$ cat src/rtl/router_rx_port.sv
// -----------------------------------------------------------------------------
// router_rx_port
//
// Per-port serial receiver on the router input side. Deserialises the
// frame_n/valid_n/din protocol into tagged entries {sof, eof, data} and
// buffers them in a show-ahead FIFO for the crossbar arbiter.
//
// Frame format: frame_n_i falls and the same cycle carries address bit 0;
// ADDR_W address bits LSB-first (one per cycle), PAD_CYCLES pad cycles with
// valid_n_i high, then payload bits LSB-first qualified by valid_n_i=0. The
// last payload bit is the one sampled with frame_n_i=1.
//
// Ports:
//   clk        port clock, rising edge
//   rst        asynchronous active-high reset
//   din_i      serial data bit
//   frame_n_i  active-low frame envelope
//   valid_n_i  active-low payload bit qualifier
//   busy_n_o   active-low back-pressure (registered, count >= FIFO_DEPTH-1)
//   rd_en_i    pop the head entry (ignored when empty)
//   rd_data_o  head entry {sof, eof, data}; valid when empty_o=0, else 0
//   empty_o    FIFO empty
//   err_o      one-cycle pulse on protocol error
//   ovf_o      sticky overflow flag, cleared only by rst
//
// Optional build macro RX_STATS_EN adds:
//   pkt_cnt_o[15:0]  packets completed with an eof entry (wraps)
//   err_cnt_o[7:0]   err_o pulses (saturates at 255)
//
// Parameter assumptions: 2 <= ADDR_W <= DATA_W, PAD_CYCLES >= 1,
// FIFO_DEPTH a power of two >= 4, all phase lengths below 256.
// -----------------------------------------------------------------------------
module router_rx_port #(
    parameter int ADDR_W     = 4,
    parameter int PAD_CYCLES = 5,
    parameter int FIFO_DEPTH = 16,
    parameter int DATA_W     = 8
) (
    input  logic              clk,
    input  logic              rst,
    input  logic              din_i,
    input  logic              frame_n_i,
    input  logic              valid_n_i,
    output logic              busy_n_o,
    input  logic              rd_en_i,
    output logic [DATA_W+1:0] rd_data_o,
    output logic              empty_o,
    output logic              err_o,
    output logic              ovf_o
`ifdef RX_STATS_EN
    ,
    output logic [15:0]       pkt_cnt_o,
    output logic [7:0]        err_cnt_o
`endif
);

    localparam int ENTRY_W = DATA_W + 2;
    localparam int PTR_W   = $clog2(FIFO_DEPTH);
    localparam int CNT_W   = PTR_W + 1;

    typedef enum logic [2:0] {
        S_IDLE,
        S_ADDR,
        S_PAD,
        S_PAYLOAD,
        S_DROP
    } state_t;

    state_t               state_reg, state_next;
    // Shared phase counter: address bits, pad cycles or payload bits.
    logic [7:0]           cnt_reg, cnt_next;
    logic [ADDR_W-1:0]    addr_reg, addr_next, addr_shift;
    logic [DATA_W-1:0]    data_reg, data_next, data_shift;
    logic [DATA_W-1:0]    addr_ext;

    logic                 push;
    logic [ENTRY_W-1:0]   push_entry;
    logic                 err_det;
    logic                 ovf_det;

    logic                 err_reg;
    logic                 ovf_reg;
    logic                 busy_n_reg;

    logic [ENTRY_W-1:0]   mem [FIFO_DEPTH];
    logic [PTR_W-1:0]     wr_ptr_reg, rd_ptr_reg;
    logic [CNT_W-1:0]     count_reg, count_next;
    logic                 pop;
    logic                 can_push;

    // A push into a full FIFO is only accepted when a pop frees a slot in
    // the same cycle (full implies non-empty, so rd_en_i alone is enough).
    assign pop      = rd_en_i && (count_reg != '0);
    assign can_push = (count_reg != CNT_W'(FIFO_DEPTH)) || pop;

    // LSB-first: new bit enters at the top, so after W shifts the first bit
    // sits at bit 0.
    assign addr_shift = {din_i, addr_reg[ADDR_W-1:1]};
    assign data_shift = {din_i, data_reg[DATA_W-1:1]};

    always_comb begin
        addr_ext               = '0;
        addr_ext[ADDR_W-1:0]   = addr_shift;
    end

    // -------------------------------------------------------------------------
    // Receive FSM: next state and push/error decode
    // -------------------------------------------------------------------------
    always_comb begin
        state_next = state_reg;
        cnt_next   = cnt_reg;
        addr_next  = addr_reg;
        data_next  = data_reg;
        push       = 1'b0;
        push_entry = '0;
        err_det    = 1'b0;
        ovf_det    = 1'b0;

        case (state_reg)
            S_IDLE: begin
                // The start cycle already carries address bit 0.
                if (!frame_n_i) begin
                    addr_next  = addr_shift;
                    cnt_next   = 8'd1;
                    state_next = S_ADDR;
                end
            end

            S_ADDR: begin
                if (frame_n_i) begin
                    err_det    = 1'b1;
                    cnt_next   = '0;
                    state_next = S_IDLE;
                end else begin
                    addr_next = addr_shift;
                    if (cnt_reg == 8'(ADDR_W - 1)) begin
                        cnt_next   = '0;
                        push_entry = {2'b10, addr_ext};
                        if (can_push) begin
                            push       = 1'b1;
                            state_next = S_PAD;
                        end else begin
                            ovf_det    = 1'b1;
                            state_next = S_DROP;
                        end
                    end else begin
                        cnt_next = cnt_reg + 8'd1;
                    end
                end
            end

            S_PAD: begin
                if (frame_n_i || !valid_n_i) begin
                    err_det    = 1'b1;
                    cnt_next   = '0;
                    state_next = S_IDLE;
                end else if (cnt_reg == 8'(PAD_CYCLES - 1)) begin
                    cnt_next   = '0;
                    state_next = S_PAYLOAD;
                end else begin
                    cnt_next = cnt_reg + 8'd1;
                end
            end

            S_PAYLOAD: begin
                if (!valid_n_i) begin
                    data_next = data_shift;
                    if (cnt_reg == 8'(DATA_W - 1)) begin
                        cnt_next   = '0;
                        push_entry = {1'b0, frame_n_i, data_shift};
                        if (can_push) begin
                            push = 1'b1;
                            if (frame_n_i) begin
                                state_next = S_IDLE;
                            end
                        end else begin
                            // Frame end sampled in this same cycle already
                            // satisfies the drop exit, so skip DROP then.
                            ovf_det    = 1'b1;
                            state_next = frame_n_i ? S_IDLE : S_DROP;
                        end
                    end else if (frame_n_i) begin
                        // Short final byte: discard the partial bits.
                        err_det    = 1'b1;
                        cnt_next   = '0;
                        state_next = S_IDLE;
                    end else begin
                        cnt_next = cnt_reg + 8'd1;
                    end
                end else if (frame_n_i) begin
                    // Frame closed without a qualified last bit.
                    err_det    = 1'b1;
                    cnt_next   = '0;
                    state_next = S_IDLE;
                end
            end

            S_DROP: begin
                cnt_next = '0;
                if (frame_n_i) begin
                    state_next = S_IDLE;
                end
            end

            default: begin
                cnt_next   = '0;
                state_next = S_IDLE;
            end
        endcase
    end

    always_comb begin
        count_next = count_reg;
        case ({push, pop})
            2'b10:   count_next = count_reg + CNT_W'(1);
            2'b01:   count_next = count_reg - CNT_W'(1);
            default: count_next = count_reg;
        endcase
    end

    // -------------------------------------------------------------------------
    // State, pointers and flags
    // -------------------------------------------------------------------------
    always_ff @(posedge clk or posedge rst) begin
        if (rst) begin
            state_reg  <= S_IDLE;
            cnt_reg    <= '0;
            addr_reg   <= '0;
            data_reg   <= '0;
            err_reg    <= 1'b0;
            ovf_reg    <= 1'b0;
            busy_n_reg <= 1'b1;
            wr_ptr_reg <= '0;
            rd_ptr_reg <= '0;
            count_reg  <= '0;
        end else begin
            state_reg  <= state_next;
            cnt_reg    <= cnt_next;
            addr_reg   <= addr_next;
            data_reg   <= data_next;
            err_reg    <= err_det;
            ovf_reg    <= ovf_reg | ovf_det;
            // Registered from the current count, so it lags the count by
            // one cycle.
            busy_n_reg <= !(count_reg >= CNT_W'(FIFO_DEPTH - 1));
            if (push) begin
                wr_ptr_reg <= wr_ptr_reg + PTR_W'(1);
            end
            if (pop) begin
                rd_ptr_reg <= rd_ptr_reg + PTR_W'(1);
            end
            count_reg  <= count_next;
        end
    end

    // Storage array without reset so it maps onto distributed/block RAM.
    always_ff @(posedge clk) begin
        if (push) begin
            mem[wr_ptr_reg] <= push_entry;
        end
    end

    // Show-ahead head; forced to zero when empty so reset reads back 0.
    assign rd_data_o = (count_reg == '0) ? '0 : mem[rd_ptr_reg];
    assign empty_o   = (count_reg == '0);
    assign err_o     = err_reg;
    assign ovf_o     = ovf_reg;
    assign busy_n_o  = busy_n_reg;

`ifdef RX_STATS_EN
    logic [15:0] pkt_cnt_reg;
    logic [7:0]  err_cnt_reg;

    always_ff @(posedge clk or posedge rst) begin
        if (rst) begin
            pkt_cnt_reg <= '0;
            err_cnt_reg <= '0;
        end else begin
            // eof sits just above the data field.
            if (push && push_entry[DATA_W]) begin
                pkt_cnt_reg <= pkt_cnt_reg + 16'd1;
            end
            if (err_det && (err_cnt_reg != 8'hFF)) begin
                err_cnt_reg <= err_cnt_reg + 8'd1;
            end
        end
    end

    assign pkt_cnt_o = pkt_cnt_reg;
    assign err_cnt_o = err_cnt_reg;
`endif

endmodule
$ cat config.mk
export PLATFORM = ihp-sg13g2
export DESIGN_NAME = router_rx_port
export DESIGN_NICKNAME = d
export VERILOG_FILES = /design/src/rtl/router_rx_port.sv
export SDC_FILE = /design/constraint.sdc
export NUM_CORES = 1
export LEC_CHECK = 0
export BUFFER_PORTS_ARGS = -buffer_cell sg13g2_buf_2
export CELL_PAD_IN_SITES_DETAIL_PLACEMENT = 1
export CELL_PAD_IN_SITES_GLOBAL_PLACEMENT = 2
export CORE_UTILIZATION = 44
export DETAILED_ROUTE_END_ITERATION = 10
export HOLD_SLACK_MARGIN = 0.12
export PLACE_DENSITY = 0.82
export SLEW_MARGIN = 20
export SYNTH_ARGS = -nofsm -noshare
export SYNTH_HDL_FRONTEND = slang
export SYNTH_SLANG_ARGS = --single-unit
$ cat constraint.sdc
create_clock -name clk -period 2 [get_ports clk]
set_clock_uncertainty 0.05 [all_clocks]
set_input_delay 0.2 -clock clk [delete_from_list [all_inputs] [get_ports clk]]
set_output_delay 0.2 -clock clk [all_outputs]
set_load 0.1 [all_outputs]
==> impl_metrics.tcl, run 1 <==
set metrics [dict create \
    ys_seq_elements 197 \
    antenna_found_initial 0 \
    fin_nets 1231 \
    slew_viol_final 0 \
    row_count 52 \
    ant_nets 0 \
    grt_pass1_vias 7895 \
    tapCellCount 0 \
    start_util_pct 45.2 \
    regToRegEndpoint "mem[11][5]$_DFFE_PP_" \
    r2r_start "state_reg[1]$_DFFE_PP0P_" \
    ys.flop_type "dfrbpq_1" \
    cp_slowest_stage_delay_ns 0.25 \
    layout-drive-gt1-share_pct 10.7 \
    finalCritPeriodShare_pct 94.2 \
    cts_tree "built" \
    synth_area_leaders "dfrbpq_1 (54%), o21ai_1 (9.7%), mux4_1 (8.6%)" \
    die_w_um 236 \
    h-tree-depth 5 \
    cp.required_ns 1.75 \
    io_pins 20 \
    cp_max_fo 8 \
    dieArea_sq_mm 0.0558 \
    drv_fanout 1 \
    post-route-util_pct 54.3 \
    rsz0062_at_grt "no" \
    design_area_sq_mm 0.0214 \
    max-vdd-ir-drop_v 0.0148 \
    vias 7488 \
    track_usage_pct 9.04 \
    dpl_cell_area_sq_mm 0.0196 \
    period_needed_ns 1.88 \
    port-buffer-count 19 \
    min_path_type "register to register" \
    grt_pass1_wl_um 57400 \
    status "complete, but fails checks" \
    design.core.area_sq_mm 0.0394 \
    syn_inst 941 \
    yosysTopAreaCell "dfrbpq_1" \
    synth_cell_type_count 39 \
    hpwl_um 28300 \
    grt_start_max_net_pins 17 \
    largest_reg_flops 160 \
    clock-sinks 197 \
    critPathCaptureType "primary output" \
    synth_top_area_share_pct 54.2 \
    reg2reg_slack_ns 0.25 \
    finalSetupViolations 0 \
    reg2reg_depth 7 \
    crit_top_cell "buf_16" \
    cp_slowest_cell "dfrbpq_2" \
    clock.fmax_mhz 531 \
    insertion_delay_ns 0.38 \
    p_leak_nw 1150 \
    drt_iter0_drc 413 \
    fin_setup_tns_ns 0 \
    avgSynthCellArea_sq_um 18.9 \
    cts.clk_slew.worst_paths_ns 0.03 \
    hold_depth 2 \
    min_to "mem[12][2]$_DFFE_PP_" \
    cp.arrival_ns 1.63 \
    drt-wirelength-per-cell_um 30.5 \
    syn_to_final_growth_pct 20.4 \
    cts_made_buffers 49 \
    worst_pin_slew_ns 0.386 \
    routed_wl_um 37500 \
    worstPathCellList "buf_16 > buf_1 > mux4_1 > nor2b_1 > a21oi_1 > o21ai_1 > buf_16" \
    synthesis.area_sq_mm 0.0178 \
    pwr_density_cell_mw_per_mm2 545 \
    hold_viol 0 \
    ys_seq_area_share_pct 54.2 \
    clockBufferDepth 3 \
    dr.pass1.iters 4 \
    violations "fanout limit" \
    max_cap_violations 0 \
    gp_congestion 0.457 \
    ys_top_cells_by_count "dfrbpq_1 (197), nand2_1 (190), o21ai_1 (190)" \
    dieHeight_um 236 \
    critical_path_class "register to primary output" \
    slew_headroom_pct 84.6 \
    setup.worst_path.start_class "register" \
    yosys_warnings 1 \
    min_from "mem[12][2]$_DFFE_PP_" \
    drc_errors 0 \
    grt-ovfl-total 0 \
    vias_per_cell 6.10 \
    root_buffer "buf_8" \
    synth_most_common_cell "dfrbpq_1" \
    diodes 0 \
]
-- per-stage QoR --
stage	hold WS (ns)	std cells	setup WS [ns]	total power [mW]
6_report	0.232	1228	0.115	11.7
5_1_grt	0.242	1228	0.00493	12.0
4_1_cts	0.236	1214	0.0180	11.6
3_5_place_dp	0.225	1153	0.121	7.98
3_3_place_gp	0.221	1153	0.107	7.95
2_1_floorplan	0.212	1100	0.0355	7.58
-- logic make-up after synthesis --
| group | synth area share (%) |
|---|---|
| AOI/OAI and AO/OA | 11.5 |
| xor gates and xnor gates | 1.14 |
| buffers and inverters | 6.39 |
| DFF | 54.2 |
| muxes | 10.6 |
| other | 0.0408 |
| and+or+nand+nor | 16.1 |
-- critical path, delay by kind of cell (launching register included) --
kind            cells  cell delay, ns
flops               1            0.25
buf+inv             3            0.34
simple gates        1            0.13
compound gates      2            0.28
mux                 1            0.25
-- routing by layer --
layer | share of wire [%] | wire length [um] | track usage, %
Metal4 | 2.0 | 753 | 0.125
Metal2 | 54 | 20300 | 22.4
Metal5 | 0 | 0 | 0
Metal3 | 44 | 16400 | 14.4
-- power by group --
group / switching [mW] / internal (mW)
Clock: 1.24 / 2.38
Combinational: 0.905 / 1.30
Sequential: 0.222 / 5.63
Total: 2.36 / 9.31
-- worst max path at each step --
stage	slack, ns	endpoint	startpoint	depth (start not counted)
CTS	0.02	rd_data_o[0]	count_reg[1]$_DFFE_PP0P_	7
global route	0.005	rd_data_o[5]	count_reg[1]$_DFFE_PP0P_	6
floorplan	0.04	rd_data_o[3]	rd_ptr_reg[0]$_DFFE_PP0P_	5
detailed placement	0.12	mem[10][0]$_DFFE_PP_	state_reg[2]$_DFFE_PP0P_	6
finish	0.12	rd_data_o[8]	rd_ptr_reg[0]$_DFFE_PP0P_	7
global placement	0.11	mem[10][4]$_DFFE_PP_	state_reg[2]$_DFFE_PP0P_	7
-- repair_timing --
| item | in CTS | in global routing |
|---|---|---|
| pin swaps | 2 | 10 |
| hold buffers | 5 | 0 |
| hold endpoints to repair | 28 | 0 |
| endpoints found under the setup margin | 10 | 52 |
| setup buffers | 2 | 15 |
| gates resized for setup | 6 | 9 |
-- layout by cell type (no fill, tap or decap), types with 13 or more instances in the layout --
master	n
nor2b_1	16
buf_2	24
xnor2_1	13
o21ai_1	190
a21oi_1	20
nor2_1	20
mux2_1	20
mux4_1	40
nand2_1	190
buf_4	14
nand3_1	15
buf_16	27
tiehi	160
buf_8	42
buf_1	107
inv_1	17
nand4_1	30
dfrbpq_1	194
-- area by class of cell --
type	instances	area [sq um]
Tie cell	160	1160
Multi-Input combinational cell	634	7020
Fill cell	2482	18000
Clock buffer	49	1500
Clock inverter	5	27.2
Sequential cell	197	9660
Timing Repair Buffer	170	1990
Inverter	13	72.6
Power figures use the tool's default switching activity.
==> run 2: changes to the inputs <==
--- a/config.mk
+++ b/config.mk
@@ -5,13 +5,14 @@
 export SDC_FILE = /design/constraint.sdc
 export NUM_CORES = 1
 export LEC_CHECK = 0
+export ABC_AREA = 1
 export BUFFER_PORTS_ARGS = -buffer_cell sg13g2_buf_2
 export CELL_PAD_IN_SITES_DETAIL_PLACEMENT = 1
 export CELL_PAD_IN_SITES_GLOBAL_PLACEMENT = 2
-export CORE_UTILIZATION = 44
+export CORE_UTILIZATION = 42
 export DETAILED_ROUTE_END_ITERATION = 10
 export HOLD_SLACK_MARGIN = 0.12
-export PLACE_DENSITY = 0.82
+export PLACE_DENSITY = 0.83
 export SLEW_MARGIN = 20
 export SYNTH_ARGS = -nofsm -noshare
 export SYNTH_HDL_FRONTEND = slang
==> run 2 against run 1 <==
  * The flow still finishes with violations (fanout limit)
  * Critical path depth rose by 2
  * Global-route usage down 0.50 points
  * Routed wire length down 2.9%
  * Clock-buffer cell count unchanged
  * Setup slack got worse by 0.027 ns
  * Total power grew 15%
==> impl_metrics.tcl, run 2 <==
set metrics [dict create \
    die_w_um 238 \
    finalCritPeriodShare_pct 95.6 \
    dieArea_sq_mm 0.0566 \
    cp_max_fo 6 \
    wl_metal4_um 283 \
    avgSynthCellArea_sq_um 16.2 \
    synth_top_area_share_pct 55.8 \
    row_count 53 \
    setup.worst_path.start_class "register" \
    drt-wirelength-per-cell_um 26.9 \
    layout-drive-gt1-share_pct 11.7 \
    start_util_pct 42.6 \
    critical_path_class "register to primary output" \
    max_cap_violations 0 \
    cts_made_buffers 49 \
    slew_headroom_pct 82.8 \
    clockBufferDepth 3 \
    tapCellCount 0 \
    min_path_type "primary input to register" \
    synth_area_leaders "dfrbpq_1 (56%), nand2_1 (9.6%), o21ai_1 (9.0%)" \
    setup.worst_path.start "rd_ptr_reg[0]$_DFFE_PP0P_" \
    drc_errors 0 \
    syn_to_final_growth_pct 21.4 \
    worst_pin_slew_ns 0.432 \
    r2r_start "cnt_reg[1]$_DFFE_PP0P_" \
    final_cell_mix "nand2_1 (227), dfrbpq_1 (195), o21ai_1 (171)" \
    slew_viol_final 0 \
    synthesis.area_sq_mm 0.0173 \
    rsz0062_at_grt "yes" \
    cts_tree "built" \
    vias 7761 \
    grt-ovfl-total 0 \
    grt_start_max_net_pins 17 \
    synth_cell_type_count 29 \
    ys_seq_elements 197 \
    synth_mux_area_share_pct 0.629 \
    hpwl_um 27300 \
    port-buffer-count 19 \
    wl_metal3_um 16500 \
    cp.arrival_ns 1.66 \
    synth_most_common_cell "nand2_1" \
    insertion_delay_ns 0.38 \
    status "complete, but fails checks" \
    ys.flop_type "dfrbpq_1" \
    root_buffer "buf_8" \
    grt_pass1_wl_um 56900 \
    ant_nets 0 \
    cts.clk_slew.worst_paths_ns 0.03 \
    max-vdd-ir-drop_v 0.0161 \
    finalNonFillerCells 1350 \
    clock-sinks 197 \
    antenna_found_initial 0 \
    p_leak_nw 1220 \
    ys_top_cells_by_count "nand2_1 (229), dfrbpq_1 (197), o21ai_1 (171)" \
    min_from "rd_en_i" \
    clock.fmax_mhz 523 \
    cp.required_ns 1.75 \
    fin_setup_tns_ns 0 \
    h-tree-depth 5 \
    synth_compound_area_share_pct 13.0 \
    final_common_cell "nand2_1" \
    finalSetupViolations 0 \
    critPathCaptureType "primary output" \
    grt_pass1_vias 8492 \
    fillers 2715 \
    yosysTopAreaCell "dfrbpq_1" \
    synth-xor-area-share_pct 0.923 \
    synth_simple_gate_area_share_pct 23.4 \
    syn_inst 1068 \
    io_pins 20 \
    pwr_density_cell_mw_per_mm2 638 \
    routed_wl_um 36400 \
    gp_congestion 0.466 \
    fin_nets 1353 \
    dr.pass1.iters 4 \
    metal2Wirelength_um 19500 \
    vias_per_cell 5.75 \
    ys_seq_area_share_pct 55.8 \
    drt_iter0_drc 264 \
    design.core.area_sq_mm 0.0406 \
    drv_fanout 1 \
    period_needed_ns 1.91 \
    yosys_warnings 1 \
    largest_reg_flops 160 \
    reg2reg_slack_ns 0.19 \
    track_usage_pct 8.54 \
    violations "fanout limit" \
    dp_cells 1289 \
    diodes 0 \
    synth_comb_area_leader "simple AND/OR/NAND/NOR gates" \
    dieHeight_um 238 \
    hold_viol 0 \
]
## run 2: cell families (layout without fill, tap and decap cells)
kind of cell	after synthesis	in the layout
AND/OR/NAND/NOR	490	490
XOR/XNOR	11	11
buffers and inverters	121	244
AO/OA/AOI/OAI	242	242
other	1	160
flip-flops	197	197
multiplexers	6	6
## run 2: path summary, 6_finish.rpt
path,to,cells past startpoint
min in group asynchronous,count_reg[2]$_DFFE_PP0P_,3
worst min-delay path,ovf_o$_DFF_PP0_,4
worst min register to register,mem[5][8]$_DFFE_PP_,2
max in group asynchronous,rd_ptr_reg[2]$_DFFE_PP0P_,5
worst max register to register,mem[8][7]$_DFFE_PP_,13
worst max-delay path,rd_data_o[3],9
## run 2: repair_timing
item	CTS	global route
setup buffers	0	2
hold buffers	5	0
setup endpoints to repair	10	28
pin swaps	2	19
endpoints found under the hold margin	8	0
gates resized for setup	26	29
## run 2: layout make-up
cell class / instances / area (sq um) / share of cell area, %
clock buffer: 49 / 1500 / 7.16
clock inverter: 5 / 27.2 / 0.130
inverter: 40 / 254 / 1.21
multi-input combinational: 749 / 6630 / 31.6
sequential: 197 / 9650 / 45.9
tie: 160 / 1160 / 5.53
timing repair buffer: 150 / 1780 / 8.48
## run 2: worst max-delay path, cell delays in order (launching register included)
cell	delay (ns)
dfrbpq_2	0.23
buf_1	0.09
nor2_2	0.13
buf_8	0.12
buf_4	0.11
a22oi_1	0.07
nand3_1	0.06
nand3_1	0.16
a21oi_2	0.18
buf_16	0.13
## run 2: report_power, final
part	total [mW]	internal [mW]	switching (mW)
combinational	3.91	1.54	2.37
clock	3.60	2.38	1.21
sequential	5.90	5.73	0.173
## run 2: through the flow
step	hold slack [ns]	power [mW]	cell area [sq um]	setup slack [ns]	utilization, %
3_3_place_gp	0.224	9.60	19200	0.161	47.2
3_5_place_dp	0.229	9.61	19200	0.131	47.2
4_1_cts	0.139	13.3	20900	0.0106	51.4
6_report	0.158	13.4	21000	0.0882	51.8
2_1_floorplan	0.215	8.09	18500	0.215	-
5_1_grt	0.130	14.0	21000	-0.0420	51.8
## run 2: metal layers
metal / GRT usage, % / vias to the layer above / part of all wire (%)
Metal1: - / 4113 / -
Metal2: 20.5 / 3592 / 54
Metal3: 14.2 / 54 / 45
Metal4: 0.0990 / 2 / 0.78
Metal5: 0 / - / 0.061
==> run 3: changes to the inputs <==
--- a/config.mk
+++ b/config.mk
@@ -9,10 +9,10 @@
 export BUFFER_PORTS_ARGS = -buffer_cell sg13g2_buf_2
 export CELL_PAD_IN_SITES_DETAIL_PLACEMENT = 1
 export CELL_PAD_IN_SITES_GLOBAL_PLACEMENT = 2
-export CORE_UTILIZATION = 42
+export CORE_UTILIZATION = 45
 export DETAILED_ROUTE_END_ITERATION = 10
 export HOLD_SLACK_MARGIN = 0.12
-export PLACE_DENSITY = 0.83
+export PLACE_DENSITY = 0.88
 export SLEW_MARGIN = 20
 export SYNTH_ARGS = -nofsm -noshare
 export SYNTH_HDL_FRONTEND = slang
==> constraint.sdc (replaced) <==
create_clock -name clk -period 2.3 [get_ports clk]
set_clock_uncertainty 0.05 [all_clocks]
set_input_delay 0.23 -clock clk [delete_from_list [all_inputs] [get_ports clk]]
set_output_delay 0.23 -clock clk [all_outputs]
set_load 0.1 [all_outputs]
==> run 3 against run 2 <==
  * The flow still finishes with violations (fanout limit)
  * Total power shrank 18%
  * Design area shrank 3.6%
  * First-iteration DRC count grew 39%
  * Register-to-register slack gained 0.06 ns
  * Setup slack gained 0.099 ns
  * Via count is essentially flat
  * Clock-buffer cell count is the same
  * Die area shrank 5.7%
  * Critical path type unchanged
  * Highest routed layer is now Metal4
==> impl_metrics.tcl, run 3 (same netlist as run 2, synthesis figures left out) <==
set metrics [dict create \
    final_cell_mix "nand2_1 (229), dfrbpq_1 (196), o21ai_1 (171)" \
    clock-sinks 197 \
    die_w_um 231 \
    clockBufferDepth 3 \
    critical_path_class "register to primary output" \
    cts_made_buffers 49 \
    diodes 0 \
    grt_start_max_net_pins 17 \
    grt_pass1_wl_um 56200 \
    slew_headroom_pct 79.7 \
    dr.pass1.iters 5 \
    tapCellCount 0 \
    dp_cells 1273 \
    design.core.area_sq_mm 0.0377 \
    critPathCaptureType "primary output" \
    dieHeight_um 231 \
    fillers 2554 \
    slew_viol_final 0 \
    total_power_mw 11.0 \
    antenna_found_initial 0 \
    h-tree-depth 5 \
    rsz0062_at_grt "no" \
    cp.required_ns 2.02 \
    ant_nets 0 \
    max-vdd-ir-drop_v 0.00831 \
    routed_wl_um 35900 \
    start_util_pct 45.9 \
    grt-ovfl-total 0 \
    syn_to_final_growth_pct 17.1 \
    finalSetupViolations 0 \
    row_count 51 \
    max_cap_violations 0 \
    drv_fanout 1 \
    pre_cts_slack_ns 0.264 \
    seq_area_sq_mm 0.00965 \
    worst_pin_slew_ns 0.509 \
    final_common_cell "nand2_1" \
    fin_setup_tns_ns 0 \
    finalNonFillerCells 1331 \
    grt_pass1_vias 8253 \
    pwr_density_cell_mw_per_mm2 541 \
    cts_tree "built" \
    clock.fmax_mhz 473 \
    min_path_type "primary input to async pin" \
    multi_input_area_sq_mm 0.00657 \
    setup.worst_path.start_class "register" \
    drt-wirelength-per-cell_um 27.0 \
    cts.clk_slew.worst_paths_ns 0.03 \
    cp_max_fo 8 \
    violations "fanout limit" \
    port-buffer-count 19 \
    cp.arrival_ns 1.83 \
    setup_ws_ns 0.187 \
    insertion_delay_ns 0.37 \
    postCtsSetupBuffers 0 \
    layout-drive-gt1-share_pct 7.81 \
    fin_nets 1334 \
    vias 7760 \
    track_usage_pct 8.96 \
    gp_congestion 0.463 \
    drt_iter0_drc 366 \
    p_leak_nw 1060 \
    period_needed_ns 2.11 \
    status "complete, but fails checks" \
    root_buffer "buf_8" \
    drc_errors 0 \
    dieArea_sq_mm 0.0534 \
    largest_reg_flops 160 \
    hpwl_um 26900 \
    vias_per_cell 5.83 \
    finalCritPeriodShare_pct 91.9 \
    hold_viol 0 \
    io_pins 20 \
]
## run 3: path summary, 6_finish.rpt
check	from	endpoint	slack, ns	cells past startpoint
setup / recovery	rd_ptr_reg[1]$_DFFE_PP0P_	rd_data_o[6]	0.19	8
hold / removal	rst	cnt_reg[0]$_DFFE_PP0P_	0.14	2
hold reg to reg	mem[5][2]$_DFFE_PP_	mem[5][2]$_DFFE_PP_	0.24	2
setup reg to reg	state_reg[1]$_DFFE_PP0P_	mem[2][1]$_DFFE_PP_	0.25	11
max in group asynchronous	rst	rd_ptr_reg[3]$_DFFE_PP0P_	1.55	4
min in group clk	rd_en_i	wr_ptr_reg[1]$_DFFE_PP0P_	0.18	4
## run 3: what timing repair did
action | in CTS | in global routing
hold buffers | 4 | 0
setup endpoints to repair | 1 | 10
hold endpoints to repair | 4 | 0
gates resized for setup | 1 | 11
## run 3: power by group
| group | switching (mW) | internal (mW) |
|---|---|---|
| Sequential | 0.156 | 4.98 |
| Combinational | 1.92 | 0.780 |
| Clock | 1.06 | 2.07 |
| Total | 3.13 | 7.83 |
## run 3: per-stage QoR
step | hold WS [ns] | instance area, sq um | util [%]
final | 0.143 | 20300 | 53.8
after global routing | 0.144 | 20300 | 53.8
after CTS | 0.130 | 20200 | 53.7
after detailed placement | 0.229 | 18600 | 49.4
after global placement | 0.226 | 18600 | 49.4
after floorplan | 0.215 | 18500 | -
## run 3: critical path, stage by stage (launching register included)
cell	delay (ns)
dfrbpq_1	0.20
inv_1	0.13
buf_1	0.23
buf_1	0.22
nand3_1	0.16
nand3_1	0.07
nand3_1	0.10
a21oi_1	0.10
buf_2	0.24
## run 3: final cells by class
cell class | instances | share of cell area [%]
multi-input combinational | 749 | 32.4
clock buffer | 49 | 7.43
timing repair buffer | 131 | 5.41
clock inverter | 5 | 0.134
inverter | 40 | 1.20
sequential | 197 | 47.7
tie | 160 | 5.73
## run 3: metal layers
layer | GRT usage, % | vias up | routed length (um)
Metal5 | 0 | - | 0
Metal4 | 0.162 | 0 | 779
Metal3 | 13.6 | 106 | 15200
Metal2 | 23.1 | 3581 | 19900
Metal1 | - | 4073 | -
